File: src/rtl/mem_ctrl_pkg.sv
// Shared definitions for the memory controller: RISC-V load/store size codes (funct3).
package mem_ctrl_pkg;

  localparam logic [2:0] LB3  = 3'b000;
  localparam logic [2:0] LH3  = 3'b001;
  localparam logic [2:0] LW3  = 3'b010;
  localparam logic [2:0] LBU3 = 3'b100;
  localparam logic [2:0] LHU3 = 3'b101;
  localparam logic [2:0] SB3  = 3'b000;
  localparam logic [2:0] SH3  = 3'b001;
  localparam logic [2:0] SW3  = 3'b010;

endpackage

File: src/rtl/mem_lane.sv
// Combinational lane logic: legality checks, store byte-enable/data positioning,
// and load byte/halfword extraction with sign or zero extension.
module mem_lane
  import mem_ctrl_pkg::*;
#(
  parameter int unsigned RAM_ADDR_BITS = 20
) (
  input  logic        we_i,
  input  logic [2:0]  funct3_i,
  input  logic [31:0] addr_i,
  input  logic [31:0] wdata_i,
  input  logic [31:0] ram_rdata_i,
  output logic        err_o,
  output logic [3:0]  be_o,
  output logic [31:0] wdata_o,
  output logic [31:0] rdata_o
);

  // Highest legal byte address; 33 bits so RAM_ADDR_BITS up to 32 still fits.
  localparam logic [32:0] Limit = (33'd1 << RAM_ADDR_BITS) - 33'd4;

  logic [1:0]  off;
  logic [31:0] shifted;
  logic        oor;
  logic        bad_code;
  logic        misalign;

  always_comb begin
    off      = addr_i[1:0];
    shifted  = ram_rdata_i >> {off, 3'b000};
    oor      = {1'b0, addr_i} > Limit;
    bad_code = 1'b0;
    misalign = 1'b0;
    case (funct3_i)
      LB3:     bad_code = 1'b0;
      LH3:     misalign = off[0];
      LW3:     misalign = (off != 2'b00);
      LBU3:    bad_code = we_i;
      LHU3:    begin
        bad_code = we_i;
        misalign = off[0];
      end
      default: bad_code = 1'b1;
    endcase
    err_o = bad_code | misalign | oor;

    be_o    = '0;
    wdata_o = '0;
    rdata_o = '0;
    if (!err_o) begin
      case (funct3_i[1:0])
        2'b00:   be_o = 4'b0001 << off;
        2'b01:   be_o = 4'b0011 << off;
        default: be_o = 4'b1111;
      endcase
      if (we_i) begin
        // Narrow store data is replicated; byte enables pick the live lane.
        case (funct3_i)
          SB3:     wdata_o = {4{wdata_i[7:0]}};
          SH3:     wdata_o = {2{wdata_i[15:0]}};
          default: wdata_o = wdata_i;
        endcase
      end else begin
        case (funct3_i)
          LB3:     rdata_o = {{24{shifted[7]}}, shifted[7:0]};
          LH3:     rdata_o = {{16{shifted[15]}}, shifted[15:0]};
          LBU3:    rdata_o = {24'd0, shifted[7:0]};
          LHU3:    rdata_o = {16'd0, shifted[15:0]};
          default: rdata_o = ram_rdata_i;
        endcase
      end
    end
  end

endmodule

File: src/rtl/mem_ctrl.sv
// Two-port (fetch/data) memory controller: round-robin arbitration in IDLE,
// one RAM access cycle, then a one-cycle ack. Sustained rate one access per 3 cycles.
module mem_ctrl
  import mem_ctrl_pkg::*;
#(
  parameter int unsigned RAM_ADDR_BITS = 20
) (
  input  logic        clk,
  input  logic        reset,
  input  logic        if_req,
  input  logic [31:0] if_addr,
  output logic        if_ack,
  output logic [31:0] if_rdata,
  output logic        if_err,
  input  logic        d_req,
  input  logic        d_we,
  input  logic [2:0]  d_funct3,
  input  logic [31:0] d_addr,
  input  logic [31:0] d_wdata,
  output logic        d_ack,
  output logic [31:0] d_rdata,
  output logic        d_err,
  output logic [31:0] ram_addr,
  output logic        ram_we,
  output logic [3:0]  ram_be,
  output logic [31:0] ram_wdata,
  input  logic [31:0] ram_rdata
);

  typedef enum logic [1:0] {StIdle, StAccess, StResp} state_e;

  state_e      state_q;
  logic        last_d_q;
  logic        gnt_d_q;
  logic [31:0] addr_q;
  logic        we_q;
  logic [2:0]  f3_q;
  logic [31:0] wdata_q;

  logic        if_ack_q, d_ack_q, if_err_q, d_err_q;
  logic [31:0] if_rdata_q, d_rdata_q;
  logic [31:0] ram_addr_q, ram_wdata_q;
  logic        ram_we_q;
  logic [3:0]  ram_be_q;

  logic        pick_d;
  logic [31:0] in_addr, in_wdata;
  logic        in_we;
  logic [2:0]  in_f3;
  logic        lane_we;
  logic [2:0]  lane_f3;
  logic [31:0] lane_addr, lane_wdata_in;
  logic        lane_err;
  logic [3:0]  lane_be;
  logic [31:0] lane_wdata, lane_rdata;

  // A fetch is checked exactly like an LW load.
  always_comb begin
    pick_d   = d_req & (~if_req | ~last_d_q);
    in_addr  = pick_d ? d_addr : if_addr;
    in_we    = pick_d & d_we;
    in_f3    = pick_d ? d_funct3 : LW3;
    in_wdata = pick_d ? d_wdata : 32'd0;
    if (state_q == StIdle) begin
      lane_we       = in_we;
      lane_f3       = in_f3;
      lane_addr     = in_addr;
      lane_wdata_in = in_wdata;
    end else begin
      lane_we       = we_q;
      lane_f3       = f3_q;
      lane_addr     = addr_q;
      lane_wdata_in = wdata_q;
    end
  end

  mem_lane #(
    .RAM_ADDR_BITS (RAM_ADDR_BITS)
  ) u_lane (
    .we_i        (lane_we),
    .funct3_i    (lane_f3),
    .addr_i      (lane_addr),
    .wdata_i     (lane_wdata_in),
    .ram_rdata_i (ram_rdata),
    .err_o       (lane_err),
    .be_o        (lane_be),
    .wdata_o     (lane_wdata),
    .rdata_o     (lane_rdata)
  );

  always_ff @(posedge clk) begin
    if (!reset) begin
      state_q     <= StIdle;
      last_d_q    <= 1'b0;
      gnt_d_q     <= 1'b0;
      addr_q      <= '0;
      we_q        <= 1'b0;
      f3_q        <= '0;
      wdata_q     <= '0;
      if_ack_q    <= 1'b0;
      d_ack_q     <= 1'b0;
      if_err_q    <= 1'b0;
      d_err_q     <= 1'b0;
      if_rdata_q  <= '0;
      d_rdata_q   <= '0;
      ram_addr_q  <= '0;
      ram_we_q    <= 1'b0;
      ram_be_q    <= '0;
      ram_wdata_q <= '0;
    end else begin
      case (state_q)
        StIdle: begin
          if (if_req | d_req) begin
            state_q     <= StAccess;
            gnt_d_q     <= pick_d;
            last_d_q    <= pick_d;
            addr_q      <= in_addr;
            we_q        <= in_we;
            f3_q        <= in_f3;
            wdata_q     <= in_wdata;
            ram_addr_q  <= {in_addr[31:2], 2'b00};
            ram_we_q    <= in_we & ~lane_err;
            ram_be_q    <= lane_be;
            ram_wdata_q <= lane_wdata;
          end
        end
        StAccess: begin
          state_q     <= StResp;
          ram_addr_q  <= '0;
          ram_we_q    <= 1'b0;
          ram_be_q    <= '0;
          ram_wdata_q <= '0;
          if (gnt_d_q) begin
            d_ack_q   <= 1'b1;
            d_err_q   <= lane_err;
            d_rdata_q <= lane_rdata;
          end else begin
            if_ack_q   <= 1'b1;
            if_err_q   <= lane_err;
            if_rdata_q <= lane_rdata;
          end
        end
        default: begin
          state_q    <= StIdle;
          if_ack_q   <= 1'b0;
          d_ack_q    <= 1'b0;
          if_err_q   <= 1'b0;
          d_err_q    <= 1'b0;
          if_rdata_q <= '0;
          d_rdata_q  <= '0;
        end
      endcase
    end
  end

  assign if_ack    = if_ack_q;
  assign if_err    = if_err_q;
  assign if_rdata  = if_rdata_q;
  assign d_ack     = d_ack_q;
  assign d_err     = d_err_q;
  assign d_rdata   = d_rdata_q;
  assign ram_addr  = ram_addr_q;
  assign ram_be    = ram_be_q;
  assign ram_wdata = ram_wdata_q;
  // Reset falling during ACCESS must suppress the write at the closing edge.
  assign ram_we    = ram_we_q & reset;

endmodule

File: config.mk
export PLATFORM = asap7
export DESIGN_NAME = mem_ctrl
export DESIGN_NICKNAME = d
export VERILOG_FILES = /design/src/rtl/mem_ctrl_pkg.sv /design/src/rtl/mem_lane.sv /design/src/rtl/mem_ctrl.sv
export SDC_FILE = /design/constraint.sdc
export NUM_CORES = 1
export LEC_CHECK = 0
export ABC_AREA = 1
export BUFFER_PORTS_ARGS = -buffer_cell BUFx2_ASAP7_75t_R
export CORE_ASPECT_RATIO = 0.6
export CORE_MARGIN = 2
export CORE_UTILIZATION = 50
export CORNER = BC
export DETAILED_ROUTE_END_ITERATION = 8
export GPL_ROUTABILITY_DRIVEN = 0
export GPL_TIMING_DRIVEN = 0
export PLACE_DENSITY = 0.77
export SETUP_SLACK_MARGIN = 50.0
export SLEW_MARGIN = 5
export SYNTH_ARGS = -nofsm -noshare
export SYNTH_HDL_FRONTEND = slang
export SYNTH_SLANG_ARGS = --single-unit
File: constraint.sdc
# times in ps, capacitances in fF
create_clock -name clk -period 280 [get_ports clk]
set_input_delay 56 -clock clk [delete_from_list [all_inputs] [get_ports clk]]
set_output_delay 56 -clock clk [all_outputs]
set_load 1 [all_outputs]
File: asap7_excerpts/config.mk
# From asap7/config.mk (excerpt)
# A value set with ?= is a default, which the design's own settings replace.
export DONT_USE_CELLS          = *x1p*_ASAP7* *xp*_ASAP7*
export DONT_USE_CELLS          += SDF* ICG*
export MIN_ROUTING_LAYER       ?= M2
export MIN_CLK_ROUTING_LAYER   ?= M4
export MAX_ROUTING_LAYER       ?= M7
File: asap7_excerpts/tech.lef
# From asap7/lef/asap7_tech_1x_201209.lef (excerpt)
LAYER M1
  TYPE ROUTING ;
  DIRECTION VERTICAL ;
  PITCH 0.036 ;
  WIDTH 0.018 ;
END M1
LAYER M2
  TYPE ROUTING ;
  DIRECTION HORIZONTAL ;
  WIDTH 0.018 ;
  PITCH 0.045 0.036 ;
END M2
LAYER M3
  TYPE ROUTING ;
  DIRECTION VERTICAL ;
  PITCH 0.036 ;
  WIDTH 0.018 ;
END M3
LAYER M4
  TYPE ROUTING ;
  DIRECTION HORIZONTAL ;
  PITCH 0.048 ;
  WIDTH 0.024 ;
END M4
LAYER M5
  TYPE ROUTING ;
  DIRECTION VERTICAL ;
  PITCH 0.048 ;
  WIDTH 0.024 ;
END M5
LAYER M6
  TYPE ROUTING ;
  DIRECTION HORIZONTAL ;
  PITCH 0.064 ;
  WIDTH 0.032 ;
END M6
LAYER M7
  TYPE ROUTING ;
  DIRECTION VERTICAL ;
  PITCH 0.064 ;
  WIDTH 0.032 ;
  TYPE ROUTING ;
  DIRECTION VERTICAL ;
END M7
# From asap7/lef/asap7sc7p5t_28_R_1x_220121a.lef (excerpt)
SITE asap7sc7p5t
  CLASS CORE ;
  SIZE 0.054 BY 0.270 ;
END asap7sc7p5t
File: asap7_excerpts/setRC.tcl
# From asap7/setRC.tcl (excerpt)
# Resistance in kohm and capacitance in fF, per um of wire. Final timing uses extracted values instead.
set_layer_rc -layer M2 -resistance 4.62311E-02 -capacitance 1.84542E-01
set_layer_rc -layer M3 -resistance 3.63251E-02 -capacitance 1.53955E-01
set_layer_rc -layer M4 -resistance 2.03083E-02 -capacitance 1.89434E-01
set_layer_rc -layer M5 -resistance 1.93005E-02 -capacitance 1.71593E-01
set_layer_rc -layer M6 -resistance 1.18619E-02 -capacitance 1.76146E-01
set_layer_rc -layer M7 -resistance 1.25311E-02 -capacitance 1.47030E-01
set_wire_rc -signal -resistance 3.23151E-02 -capacitance 1.73323E-01
set_wire_rc -clock -resistance 5.13971E-02 -capacitance 1.44549E-01
File: asap7_excerpts/cells.lib
/* Parts of the Liberty data used for synthesis and timing (excerpt, values as in the source). It
   holds, for a selection of cell families, the type with the most instances after synthesis of run
   1. Some cells of the worst setup path after layout of run 1 are included. Delay tables are given
   for some arcs of that path. Of an arc's conditions, only those that set its delay on the path are
   kept. Units and nominal conditions, the same in each file, are given once. Everything else is
   left out. */
/* asap7/lib/NLDM/asap7sc7p5t_INVBUF_RVT_FF_nldm_220122.lib.gz */
library (asap7sc7p5t_INVBUF_RVT_FF_nldm_211120) {
  delay_model : table_lookup;
  capacitive_load_unit (1,ff);
  leakage_power_unit : "1pW";
  time_unit : "1ps";
  voltage_unit : "1V";
  nom_temperature : 0;
  nom_voltage : 0.77;
  operating_conditions (PVT_0P77V_0C) {
    process : 1;
    temperature : 0;
    voltage : 0.77;
  }
  lu_table_template (delay_template_7x7_x1) {
    variable_1 : input_net_transition;
    variable_2 : total_output_net_capacitance;
  }
  cell (BUFx12f_ASAP7_75t_R) {
    area : 0.26244;
    pin (Y) {
      direction : output;
      function : "A";
      timing () {
        related_pin : "A";
        timing_sense : positive_unate;
        timing_type : combinational;
        cell_rise (delay_template_7x7_x1) {
          index_1 ("5, 10, 20, 40, 80, 160, 320");
          index_2 ("5.76, 11.52, 23.04, 46.08, 92.16, 184.32, 368.64");
          values ( \
            "11.7695, 13.6289, 16.8438, 22.693, 33.9706, 56.3319, 100.961", \
            "13.2901, 15.1454, 18.3575, 24.2125, 35.4957, 57.8589, 102.44", \
            "15.7783, 17.655, 20.8807, 26.7487, 38.0435, 60.4112, 105.031", \
            "19.1883, 21.0962, 24.3763, 30.2871, 41.639, 64.019, 108.627", \
            "23.5832, 25.5927, 28.9187, 34.8112, 46.1412, 68.6625, 113.301", \
            "29.0419, 31.2327, 34.75, 40.7354, 52.1633, 74.497, 118.995", \
            "35.1259, 37.5945, 41.4923, 47.8605, 59.261, 81.5759, 126.105" \
          );
        }
      }
    }
    pin (A) {
      direction : input;
      capacitance : 2.60175;
    }
  }
  cell (INVx1_ASAP7_75t_R) {
    area : 0.04374;
    leakage_power () {
      value : 32.6162;
    }
    pin (Y) {
      direction : output;
      function : "!A";
    }
    pin (A) {
      direction : input;
      capacitance : 0.683716;
    }
  }
}
/* asap7/lib/NLDM/asap7sc7p5t_OA_RVT_FF_nldm_211120.lib.gz */
library (asap7sc7p5t_OA_RVT_FF_nldm_211120) {
  lu_table_template (delay_template_7x7_x1) {
    variable_1 : input_net_transition;
    variable_2 : total_output_net_capacitance;
  }
  cell (OAI21x1_ASAP7_75t_R) {
    area : 0.11664;
    pin (Y) {
      direction : output;
      function : "(!A1 * !A2) + (!B)";
      timing () {
        related_pin : "B";
        timing_sense : negative_unate;
        timing_type : combinational;
        when : "(!A1 * A2)";
        cell_fall (delay_template_7x7_x1) {
          index_1 ("5, 10, 20, 40, 80, 160, 320");
          index_2 ("0.72, 1.44, 2.88, 5.76, 11.52, 23.04, 46.08");
          values ( \
            "6.41503, 7.94793, 10.8912, 16.7177, 28.2227, 51.147, 97.0031", \
            "7.78411, 9.36725, 12.2977, 18.1639, 29.6751, 52.5956, 98.4508", \
            "9.66994, 11.7389, 15.2334, 21.1872, 32.652, 55.5896, 101.466", \
            "12.1052, 14.8063, 19.3571, 26.8192, 38.8282, 61.7045, 107.501", \
            "15.1958, 18.5703, 24.6103, 34.2527, 49.8587, 74.4561, 119.809", \
            "19.0765, 23.6156, 31.3625, 44.044, 64.2325, 95.8091, 145.462", \
            "23.9002, 29.6323, 39.6863, 56.1053, 82.5741, 124.173, 187.561" \
          );
        }
      }
    }
    pin (A1) {
      direction : input;
      capacitance : 1.23921;
    }
    pin (A2) {
      direction : input;
      capacitance : 1.07892;
    }
    pin (B) {
      direction : input;
      capacitance : 1.37889;
    }
  }
}
/* asap7/lib/NLDM/asap7sc7p5t_SIMPLE_RVT_FF_nldm_211120.lib.gz */
library (asap7sc7p5t_SIMPLE_RVT_FF_nldm_250407) {
  lu_table_template (delay_template_7x7) {
    variable_1 : input_net_transition;
    variable_2 : total_output_net_capacitance;
  }
  cell (NAND2x1_ASAP7_75t_R) {
    area : 0.08748;
    cell_leakage_power : 73.0228;
    leakage_power () {
      value : 73.0228;
    }
    pin (Y) {
      direction : output;
      function : "(!A) + (!B)";
    }
    pin (A) {
      direction : input;
      capacitance : 1.07898;
    }
    pin (B) {
      direction : input;
      capacitance : 1.08055;
    }
  }
  cell (NAND2x2_ASAP7_75t_R) {
    area : 0.1458;
    pin (Y) {
      direction : output;
      function : "(!A) + (!B)";
      timing () {
        related_pin : "B";
        timing_sense : negative_unate;
        timing_type : combinational;
        cell_fall (delay_template_7x7) {
          index_1 ("5, 10, 20, 40, 80, 160, 320");
          index_2 ("1.44, 2.88, 5.76, 11.52, 23.04, 46.08, 92.16");
          values ( \
            "5.19586, 6.74077, 9.7204, 15.5943, 27.2733, 50.5912, 97.2108", \
            "6.33679, 8.18775, 11.2237, 17.1119, 28.8092, 52.1383, 98.758", \
            "7.66387, 10.1078, 13.9841, 20.1783, 31.9038, 55.2383, 101.869", \
            "9.16517, 12.4305, 17.5801, 25.558, 38.0818, 61.4642, 108.167", \
            "10.6479, 14.888, 21.7986, 32.4248, 48.6971, 73.8867, 120.57", \
            "11.4928, 17.1735, 26.2761, 40.5253, 62.1803, 94.8745, 145.462", \
            "10.3385, 17.9382, 30.049, 48.7805, 77.8976, 121.511, 187.362" \
          );
        }
      }
    }
    pin (A) {
      direction : input;
      capacitance : 2.09909;
    }
    pin (B) {
      direction : input;
      capacitance : 2.22176;
    }
  }
}
/* asap7/lib/NLDM/asap7sc7p5t_SEQ_RVT_FF_nldm_220123.lib */
library (asap7sc7p5t_SEQ_RVT_FF_nldm_220123) {
  cell (DFFHQNx1_ASAP7_75t_R) {
    area : 0.2916;
    leakage_power () {
      value : 150.698;
    }
    pin (QN) {
      direction : output;
      function : "IQN";
    }
    pin (CLK) {
      direction : input;
      capacitance : 0.52201;
    }
    pin (D) {
      direction : input;
      capacitance : 0.62135;
    }
    ff (IQN,IQNN) {
      clocked_on : "CLK";
      next_state : "!D";
    }
  }
}
### Use of the excerpt's cells after synthesis of run 1

Cells by type:

| library cell | count | area of all instances (um^2) |
|---|---|---|
| INVx1 | 231 | 10.104 |
| DFFHQNx1 | 174 | 50.738 |
| NAND2x1 | 135 | 11.810 |
| OAI21x1 | 65 | 7.582 |
| NAND2x2 | 5 | 0.729 |
| types not in the excerpt (25) | 596 | 62.096 |
| all cells | 1206 | 143.059 |

### Worst setup path after layout of run 1, arc by arc

Extracted parasitics: loads include the wires, and delays are computed at the effective capacitance, not at the whole load.

| launch | value |
|---|---|
| path kind | reg-to-reg |
| launch clock arrival | 59.3 ps |

Arcs:

| library cell | pins | edges | wire delay to the input (ps) | input slew (ps) | output load (fF) | arc delay (ps) | output arrival (ps) |
|---|---|---|---|---|---|---|---|
| DFFHQNx2 | CLK->QN | rise->fall | 0.0 | 10.4 | 4.29 | 48.7 | 107.9 |
| OAI21x1 | A2->Y | fall->rise | 0.5 | 25.8 | 2.44 | 16.5 | 124.9 |
| BUFx6f | A->Y | rise->rise | 0.3 | 22.2 | 7.28 | 17.6 | 142.8 |
| BUFx12f | A->Y | rise->rise | 1.6 | 12.6 | 12.88 | 15.5 | 159.9 |
| BUFx12f | A->Y | rise->rise | 2.4 | 13.7 | 4.66 | 13.8 | 176.1 |
| NAND2x2 | B->Y | rise->fall | 0.2 | 6.5 | 2.58 | 6.8 | 183.1 |
| NAND2x1 | B->Y | fall->rise | 0.2 | 10.1 | 1.44 | 9.9 | 193.1 |
| NAND2x1 | A->Y | rise->fall | 0.2 | 14.3 | 1.16 | 8.0 | 201.3 |
| NOR2x1 | B->Y | fall->rise | 0.1 | 11.9 | 1.17 | 9.0 | 210.5 |
| NAND2x1 | B->Y | rise->fall | 0.1 | 11.5 | 1.33 | 8.0 | 218.5 |
| OAI21x1 | A2->Y | fall->rise | 0.2 | 10.1 | 1.40 | 10.6 | 229.3 |
| NAND2x1 | B->Y | rise->fall | 0.2 | 14.9 | 3.75 | 14.1 | 243.5 |
| BUFx3 | A->Y | fall->fall | 0.3 | 21.3 | 1.01 | 16.7 | 260.4 |
| BUFx3 | A->Y | fall->fall | 0.1 | 5.6 | 1.21 | 12.1 | 272.7 |
| AOI211x1 | C->Y | fall->rise | 0.1 | 5.4 | 2.18 | 14.4 | 287.1 |
| BUFx6f | A->Y | rise->rise | 0.1 | 26.6 | 13.53 | 20.5 | 307.7 |
| OAI21x1 | B->Y | rise->fall | 3.5 | 21.5 | 1.44 | 11.9 | 323.2 |
| AOI21x1 | A1->Y | fall->rise | 0.1 | 14.2 | 0.68 | 8.5 | 331.9 |

| at the end point | value |
|---|---|
| arrival | 331.9 ps |
| required time | 326.2 ps |
| path slack | -5.7 ps |

==> results of run 1 <==
==> what timing repair did <==
| item | in CTS | in global routing |
|---|---|---|
| cloned | 7 | 0 |
| pin swaps | 36 | 31 |
| resized for setup | 88 | 26 |
| endpoints found under the setup margin | 103 | 104 |
| setup buffers | 53 | 3 |
==> power by group through the flow <==
stage                     combinational, mW  sequential, mW  clock (mW)
after global routing                  0.905            1.09        1.23
after detailed placement              0.752            1.11           0
final                                 0.871            1.08        1.20
after floorplan                       0.566            1.11           0
after global placement                0.747            1.11           0
after CTS                             0.854            1.08        1.20
==> kinds of logic (layout without fill, tap and decap cells) <==
logic type / after synthesis / after routing / share of synthesized area
DFF: 174 / 174 / 0.355
other: 1 / 2 / 0.000306
and+or+nand+nor: 323 / 323 / 0.230
buffers and inverters: 322 / 687 / 0.121
AOI/OAI and AO/OA: 386 / 386 / 0.294
==> stage by stage <==
step / setup TNS [ps] / setup WS [ps] / cell area [um2]
floorplan: -176 / -4.85 / 144
global placement: -4861 / -64.3 / 167
detailed placement: -5043 / -66.1 / 167
CTS: 0 / 0.729 / 187
global route: -694 / -14.3 / 189
finish: -30.9 / -5.73 / 189
==> metal layers <==
layer  up-vias  track usage  share of wire
M7           -            0              0
M2        6513        0.267           0.37
M3        1027        0.190           0.40
M5           0       0.0513          0.070
M1        4616            -              -
M4         225       0.0689           0.16
M6           0            0              0
==> layout make-up <==
| type | count | area (um2) |
|---|---|---|
| Buffer | 88 | 8.98 |
| Inverter | 234 | 10.4 |
| Fill cell | 1427 | 86.8 |
| Tie cell | 2 | 0.0875 |
| Tap cell | 94 | 2.74 |
| Timing Repair Buffer | 333 | 27.0 |
| Multi-Input combinational cell | 709 | 81.3 |
| Sequential cell | 174 | 50.8 |
| Clock buffer | 25 | 7.26 |
| Clock inverter | 7 | 0.714 |
==> state kept, by name, summed over array words and instances, names as in the netlist <==
register   count
state_q        2
f3_q           3
ram_wdata     32
if_err         1
ram_addr      30
gnt_d_q        1
d_rdata       32
we_q           1
addr_q        32
d_err          1
if_rdata      32
ram_we_q       1
if_ack         1
d_ack          1
ram_be         4
==> cell usage in the layout (no fill, tap or decap), types with 4 or more instances in the layout <==
cell type	instances
BUFx16f	16
INVx3	4
OAI21x1	65
INVx2	4
BUFx3	48
NAND2x2	29
NAND2x1	111
BUFx2	336
DFFHQNx1	172
BUFx12	4
AO32x1	68
AND3x1	26
BUFx12f	16
OR2x2	12
AOI21x1	130
AO21x1	99
INVx1	227
AND2x2	37
INVx6	5
OA21x2	13
NAND3x1	15
NOR2x1	29
OR4x1	9
BUFx6f	20
NAND3x2	35
AO21x2	4
NOR2x2	10
==> final timing paths <==
kind / cells after the start / slack (ps) / to / from
max reg2reg: 17 / -6 / ram_be[2]$_SDFFE_PN0P_ / gnt_d_q$_SDFFE_PN0P_
max: 17 / -6 / ram_be[2]$_SDFFE_PN0P_ / gnt_d_q$_SDFFE_PN0P_
min: 2 / 15 / f3_q[2]$_SDFFE_PN0P_ / d_funct3[2]
min reg2reg: 2 / 43 / addr_q[16]$_SDFFE_PN0P_ / addr_q[16]$_SDFFE_PN0P_
==> flow_summary.toml, run 1 <==
[status]
outcome = "finished, violations left"
violations = "setup timing"

[timing]
max_freq_mhz = 3500
tightest_slew_ps = 100
period_share = 1.02
holdWs_ps = 14.8
min_period_ps = 286
max_slew_margin = 0.687
finalSetupViolCount = 22
grt_setup_unrepaired = "yes"
clock_skew_ps = 5.38
fin_ws_ps = -5.73
final-hold-violation-count = 0
slew_viol_final = 0

[synth]
synth_top_area_cell = "DFFHQNx1"
ys_seq_elements = 174
ys_seq_area_frac = 0.355
yosysWarnings = 1
ys_types = 30
synthArstFlopShare = 0
synth_area_per_cell_um2 = 0.119
synth_top_area_frac = 0.355
yosysMostFrequentCell = "INVx1"
synth_ff_type = "DFFHQNx1"
synth_commonest_cells = "INVx1, DFFHQNx1, NAND2x1, AOI21x1, AO21x1"
synthCells = 1206
netlist_area_um2 = 143
synthTopCellsByArea = "DFFHQNx1, AOI21x1, NAND2x1"

[drt]
routed-wl-m3_mm = 1.75
post_drt_wl_per_cell_um = 2.62
num_vias = 12400
wirelength_mm = 4.37
m2_length_mm = 1.60
drt_iter0_markers = 235
drtPass1Iterations = 4
ant_nets = 0
wl_m4_um = 708
viasPerCell = 7.43
drc = 0

[layout]
antenna_cells = 0
fin_util = 0.686
drive_gt1_frac = 0.385
nNetsFinal = 1695
stdcell_count = 1666
area_delta_synth_final_pct = 32.3

[floorplanning]
boundaryPins = 273
dieArea_um2 = 442
chipHeight_um = 17.1
row_count = 47
fp.dieW_um = 25.8
fp.coreArea_um2 = 276
start_util = 0.518

[setup_path]
start_kind = "flip-flop"
cp_cell_sequence = "OAI21x1 > BUFx6f > BUFx12f > BUFx12f > NAND2x2 > NAND2x1 > NAND2x1 > NOR2x1 > NAND2x1 > OAI21x1 > NAND2x1 > BUFx3 > BUFx3 > AOI211x1 > BUFx6f > OAI21x1 > AOI21x1"
worstPathRequired_ps = 326
crit_family = "buffers and inverters"
path_class = "flip-flop to flip-flop"
cpPeakStageDelay_ps = 49
crit_fanout = 6
cp_common_cell = "NAND2x1"
end_kind = "flip-flop"
critPathArrivalTime_ps = 332
slowest_stage = "DFFHQNx2"
cp_num_buf_inv = 6

[cts]
clk_pin_slew_ps = 11
cts_root_buffer = "BUFx8"
ctsHoldBuffers = 0
ctsHtreeMaxLevel = 4
cts_tree = "built"
insertion_delay_ps = 61
clockBufferDepth = 2
cts_buffers = 17
clock-sinks = 174

[global_routing]
grt_pass1_vias = 11200
grt_pass1_wl_mm = 6.48
track_usage = 0.116
grt_max_degree = 17
overflow = 0

[power]
vdd_drop_max_uv = 11400
seqPwrFrac = 0.344
p_total_mw = 3.15
p_per_area_nw_per_um2 = 16600
p_comb_frac = 0.277
switching_share = 0.310
p_int_mw = 2.18
pwr-share-clk = 0.379
p_switching_uw = 976
p_leak_nw = 123

[placement]
place_hpwl_mm = 3.40
port_buffers = 270
placed_cells = 1571

[job]
cap_violations = 0

[hold_path]
hp-class = "input port to flip-flop"
(Power assumes the default switching activity.)
==> run 2: changes to the inputs <==
Settings changed: CORE_UTILIZATION 50 to 40, PLACE_DENSITY 0.77 to 0.64.
==> flow_summary.toml, run 2 (synthesis gave the netlist of run 1 again) <==
[drt]
ant_nets = 0
post_drt_wl_per_cell_um = 2.69
wirelength_mm = 4.49
drc = 0
drt_iter0_markers = 203
m2_length_mm = 1.79
num_vias = 12200
wl_m4_um = 548
drtPass1Iterations = 4
routed-wl-m3_mm = 1.79
viasPerCell = 7.28

[setup_path]
worstPathRequired_ps = 335
end_kind = "flip-flop"
start_kind = "flip-flop"
critPathArrivalTime_ps = 340
crit_fanout = 10
path_class = "flip-flop to flip-flop"

[layout]
final_cell_mix = "BUFx2, INVx1, DFFHQNx1"
nNetsFinal = 1688
area_delta_synth_final_pct = 30.7
drive_gt1_frac = 0.369
nFillCells = 1879
antenna_cells = 0
seq_area_um2 = 50.8
final_area_um2 = 187
multi_input_comb_area_um2 = 79.4
layout_commonest_cell = "BUFx2"

[timing]
finalSetupViolCount = 22
max_slew_margin = 0.768
final-hold-violation-count = 0
grt_setup_unrepaired = "yes"
slew_viol_final = 0
tightest_slew_ps = 74.2
period_share = 1.02
setup-tns-final_ps = -52.1
min_period_ps = 284
fin_ws_ps = -4.42
max_freq_mhz = 3520
clock_skew_ps = 11.5

[cts]
cts_tree = "built"
ctsHoldBuffers = 0
insertion_delay_ps = 66
clk_pin_slew_ps = 12
cts_root_buffer = "BUFx8"
clock-sinks = 174
cts_buffers = 17
clockBufferDepth = 2
ctsHtreeMaxLevel = 4

[floorplanning]
fp.dieW_um = 28.4
chipHeight_um = 18.6
dieArea_um2 = 530
boundaryPins = 273
fp.coreArea_um2 = 349
row_count = 53
start_util = 0.410

[job]
cap_violations = 0

[status]
outcome = "finished, violations left"
violations = "setup timing"

[global_routing]
grt_pass1_vias = 11000
track_usage = 0.100
overflow = 0
grt_pass1_wl_mm = 6.54
grt_max_degree = 19

[hold_path]
hp-class = "input port to flip-flop"

[power]
seqPwrFrac = 0.352
p_int_mw = 2.05
vdd_drop_max_uv = 6400
p_switching_mw = 1.03
p_comb_frac = 0.277
p_per_area_nw_per_um2 = 16400
p_leak_nw = 119
pwr-share-clk = 0.371
switching_share = 0.334

[placement]
port_buffers = 270
placed_cell_area_um2 = 167
pre_cts_slack_ps = -64.5
place_hpwl_mm = 3.57
run 2: cell types whose count changed in the layout (fill, tap and decap cells not counted), sizes merged:
| cell | previous run | this run |
|---|---|---|
| BUF | 446 | 432 |
| CKINVDC | 0 | 6 |
| INV | 241 | 242 |
run 2: worst paths after layout:
check / startpoint / end / slack, ps / cells past startpoint
worst min register to register: addr_q[0]$_SDFFE_PN0P_ / addr_q[0]$_SDFFE_PN0P_ / 43 / 2
worst min-delay path: d_funct3[0] / f3_q[0]$_SDFFE_PN0P_ / 14 / 2
worst max-delay path: gnt_d_q$_SDFFE_PN0P_ / if_rdata[4]$_SDFFE_PN0P_ / -4 / 14
worst max register to register: gnt_d_q$_SDFFE_PN0P_ / if_rdata[4]$_SDFFE_PN0P_ / -4 / 14
run 2: power by group through the flow:
| stage | Clock [mW] | Sequential [mW] | Combinational (mW) |
|---|---|---|---|
| after CTS | 1.14 | 1.08 | 0.825 |
| after global placement | 0 | 1.11 | 0.754 |
| final | 1.14 | 1.08 | 0.852 |
| after detailed placement | 0 | 1.11 | 0.757 |
| after global routing | 1.18 | 1.08 | 0.890 |
| after floorplan | 0 | 1.11 | 0.566 |
run 2: area by class of cell:
| class | instances | share of cell area |
|---|---|---|
| multi-input combinational | 709 | 0.424 |
| sequential | 174 | 0.272 |
| timing repair buffer | 326 | 0.138 |
| inverter | 234 | 0.0558 |
| buffer | 88 | 0.0474 |
| clock buffer | 18 | 0.0307 |
| tap | 106 | 0.0165 |
| clock inverter | 14 | 0.0155 |
| tie | 2 | 0.000468 |
run 2: routing by layer:
| metal | track usage | part of all wire | vias up |
|---|---|---|---|
| M7 | 0 | 0 | - |
| M6 | 0 | 0.00022 | 0 |
| M5 | 0.0464 | 0.079 | 4 |
| M4 | 0.0436 | 0.12 | 219 |
| M3 | 0.168 | 0.40 | 863 |
| M2 | 0.239 | 0.40 | 6456 |
| M1 | - | - | 4615 |
run 2: through the flow:
| step | cells | hold slack (ps) | util | total power, mW |
|---|---|---|---|---|
| 2_1_floorplan | 1207 | 41.3 | - | 1.67 |
| 3_3_place_gp | 1583 | 42.0 | 0.479 | 1.87 |
| 3_5_place_dp | 1583 | 42.3 | 0.479 | 1.87 |
| 4_1_cts | 1656 | 11.2 | 0.528 | 3.05 |
| 5_1_grt | 1671 | 12.2 | 0.537 | 3.15 |
| 6_report | 1671 | 14.0 | 0.537 | 3.08 |
run 2: worst max-delay path, stage by stage (launching register included):
cell	delay (ps)
DFFHQNx2	49
OAI21x1	24
BUFx6f	20
BUFx6f	18
NAND2x1	10
OAI21x1	11
NOR3x1	17
NAND2x1	13
OAI21x1	9
NAND2x1	15
AOI211x1	14
BUFx6f	23
BUFx12f	19
NAND3x2	17
AOI21x1	8
run 2: what timing repair did:
action | in CTS | in global routing
endpoints found under the setup margin | 103 | 104
cloned | 4 | 2
pin swaps | 26 | 29
setup buffers | 37 | 13
resized for setup | 62 | 27
==> run 3: changes to the inputs <==
Settings changed: PLACE_DENSITY 0.64 to 0.62, SYNTH_HIERARCHICAL set to 1, SYNTH_MINIMUM_KEEP_SIZE set to 0.
==> flow_summary.toml, run 3 <==
[drt]
drt_iter0_markers = 237
viasPerCell = 6.49
drc = 0
ant_nets = 0
wirelength_mm = 5.39
post_drt_wl_per_cell_um = 2.29
num_vias = 15300
drtPass1Iterations = 4

[layout]
fin_util = 0.499
nFillCells = 2726
final_area_um2 = 246
nNetsFinal = 2323
final_cell_mix = "NAND2x1, BUFx2, INVx1"
multi_input_comb_area_um2 = 120
area_delta_synth_final_pct = 21.6
antenna_cells = 0
seq_area_um2 = 60.1
drive_gt1_frac = 0.335
layout_commonest_cell = "NAND2x1"

[global_routing]
overflow = 0
m3_usage = 0.160
grt_max_degree = 25
track_usage = 0.0903
grt_pass1_vias = 14300
grt_pass1_wl_mm = 8.02
grt_use_m2 = 0.220
m4_usage = 0.0337
grt.busiest_layer = "M2"

[timing]
period_share = 1.18
finalSetupViolCount = 103
clock_skew_ps = 7.24
min_period_ps = 330
holdWs_ps = 13.4
max_slew_margin = 0.687
final-hold-violation-count = 0
slew_viol_final = 0
grt_setup_unrepaired = "yes"
max_freq_mhz = 3030
tightest_slew_ps = 100
fin_ws_ps = -50.3
setup-tns-final_ps = -4098

[cts]
ctsHtreeMaxLevel = 1
cts_buffers = 13
cts_root_buffer = "BUFx8"
clk_pin_slew_ps = 17
clockBufferDepth = 3
cts_tree = "built"
clock-sinks = 206
ctsHoldBuffers = 0
insertion_delay_ps = 64

[synth]
synthTopCellsByArea = "DFFHQNx1, NAND2x1, NOR2x1"
yosysMostFrequentCell = "NAND2x1"
synth_area_per_cell_um2 = 0.111
synthCells = 1819
yosysWarnings = 33
synth_top_area_frac = 0.297
netlist_area_um2 = 202
ys_types = 27
synth_ff_type = "DFFHQNx1"
ys_seq_elements = 206
ys_seq_area_frac = 0.297
synth_top_area_cell = "DFFHQNx1"
synth_commonest_cells = "NAND2x1, INVx1, DFFHQNx1, NOR2x1, OAI21x1"
synthArstFlopShare = 0

[setup_path]
slowest_stage = "DFFHQNx1"
path_class = "flip-flop to flip-flop"
crit_family = "simple AND/OR/NAND/NOR gates"
cp_cell_sequence = "BUFx6f > INVx8 > AOI21x1 > BUFx6f > BUFx6f > NAND2x1 > NOR2x1 > NOR2x2 > NOR2x2 > AOI21x1 > NAND2x1 > NOR2x2 > NAND3x2 > BUFx3 > BUFx6f > NOR2x1 > AND3x2 > NAND2x1 > AOI21x1"
worstPathRequired_ps = 330
crit_fanout = 6
start_kind = "flip-flop"
r2r_start = "gnt_d_q$_SDFFE_PN0P_"
cp_num_buf_inv = 6
cp_common_cell = "BUFx6f"
end_kind = "flip-flop"
critPathArrivalTime_ps = 380
critPathLaunch = "gnt_d_q$_SDFFE_PN0P_"
cpPeakStageDelay_ps = 38

[floorplanning]
start_util = 0.410
chipHeight_um = 21.4
fp.dieW_um = 33.0
boundaryPins = 273
fp.coreArea_um2 = 492
row_count = 63
dieArea_um2 = 707

[job]
cap_violations = 0

[power]
vdd_drop_max_uv = 5450
p_leak_nw = 160
p_total_mw = 3.05
p_per_area_nw_per_um2 = 12400

[status]
outcome = "finished, violations left"
violations = "setup timing"

[hold_path]
hp-class = "input port to flip-flop"
hold_start = "reset"

[placement]
placed_cell_area_um2 = 228
place_hpwl_mm = 4.37
port_buffers = 270
## run 3: final timing paths
| kind | endpoint | slack, ps | cells past startpoint |
|---|---|---|---|
| min | state_q[1]$_SDFFE_PN0P_ | 13 | 2 |
| max | d_rdata[23]$_SDFFE_PN0P_ | -50 | 19 |
| min reg2reg | wdata_q[15]$_SDFFE_PN0P_ | 36 | 1 |
| max reg2reg | d_rdata[23]$_SDFFE_PN0P_ | -50 | 19 |
## run 3: layer usage
metal,vias to the layer above,wire [um]
M7,-,0
M6,0,0
M5,0,326
M4,210,566
M3,812,2260
M2,8080,2240
M1,6161,-
## run 3: cell type report
class                      count  area share
buffer                       113      0.0485
clock buffer                  16      0.0161
clock inverter                 5     0.00261
inverter                     350      0.0654
multi-input combinational   1149       0.488
sequential                   206       0.245
tap                          158      0.0188
tie                            2    0.000356
timing repair buffer         352       0.116
## run 3: kinds of logic after synthesis
| group | Yosys count | share of synthesized area |
|---|---|---|
| DFF | 206 | 0.297 |
| and+or+nand+nor | 790 | 0.375 |
| buffers and inverters | 463 | 0.128 |
| AOI/OAI and AO/OA | 359 | 0.200 |
| other | 1 | 0.000217 |
## run 3: what timing repair did
| item | 4_1_cts | 5_1_grt |
|---|---|---|
| endpoints found under the setup margin | 103 | 103 |
| setup buffers | 52 | 22 |
| gates cloned | 7 | 1 |
| pin swaps | 22 | 18 |
| gates resized for setup | 98 | 40 |
| hold endpoints to repair | 0 | 0 |
## run 3: per-stage QoR
| stage | instances | setup slack (ps) |
|---|---|---|
| 6_report | 2351 | -50.3 |
| 5_1_grt | 2351 | -59.4 |
| 4_1_cts | 2328 | -45.5 |
| 3_5_place_dp | 2248 | -103 |
| 3_3_place_gp | 2248 | -102 |
| 2_1_floorplan | 1820 | -43.6 |
## run 3: power breakdown
group	switching, mW	internal, mW	leakage (nW)
combinational	0.613	0.413	122
clock	0.421	0.400	4.17
sequential	0.0308	1.18	33.8
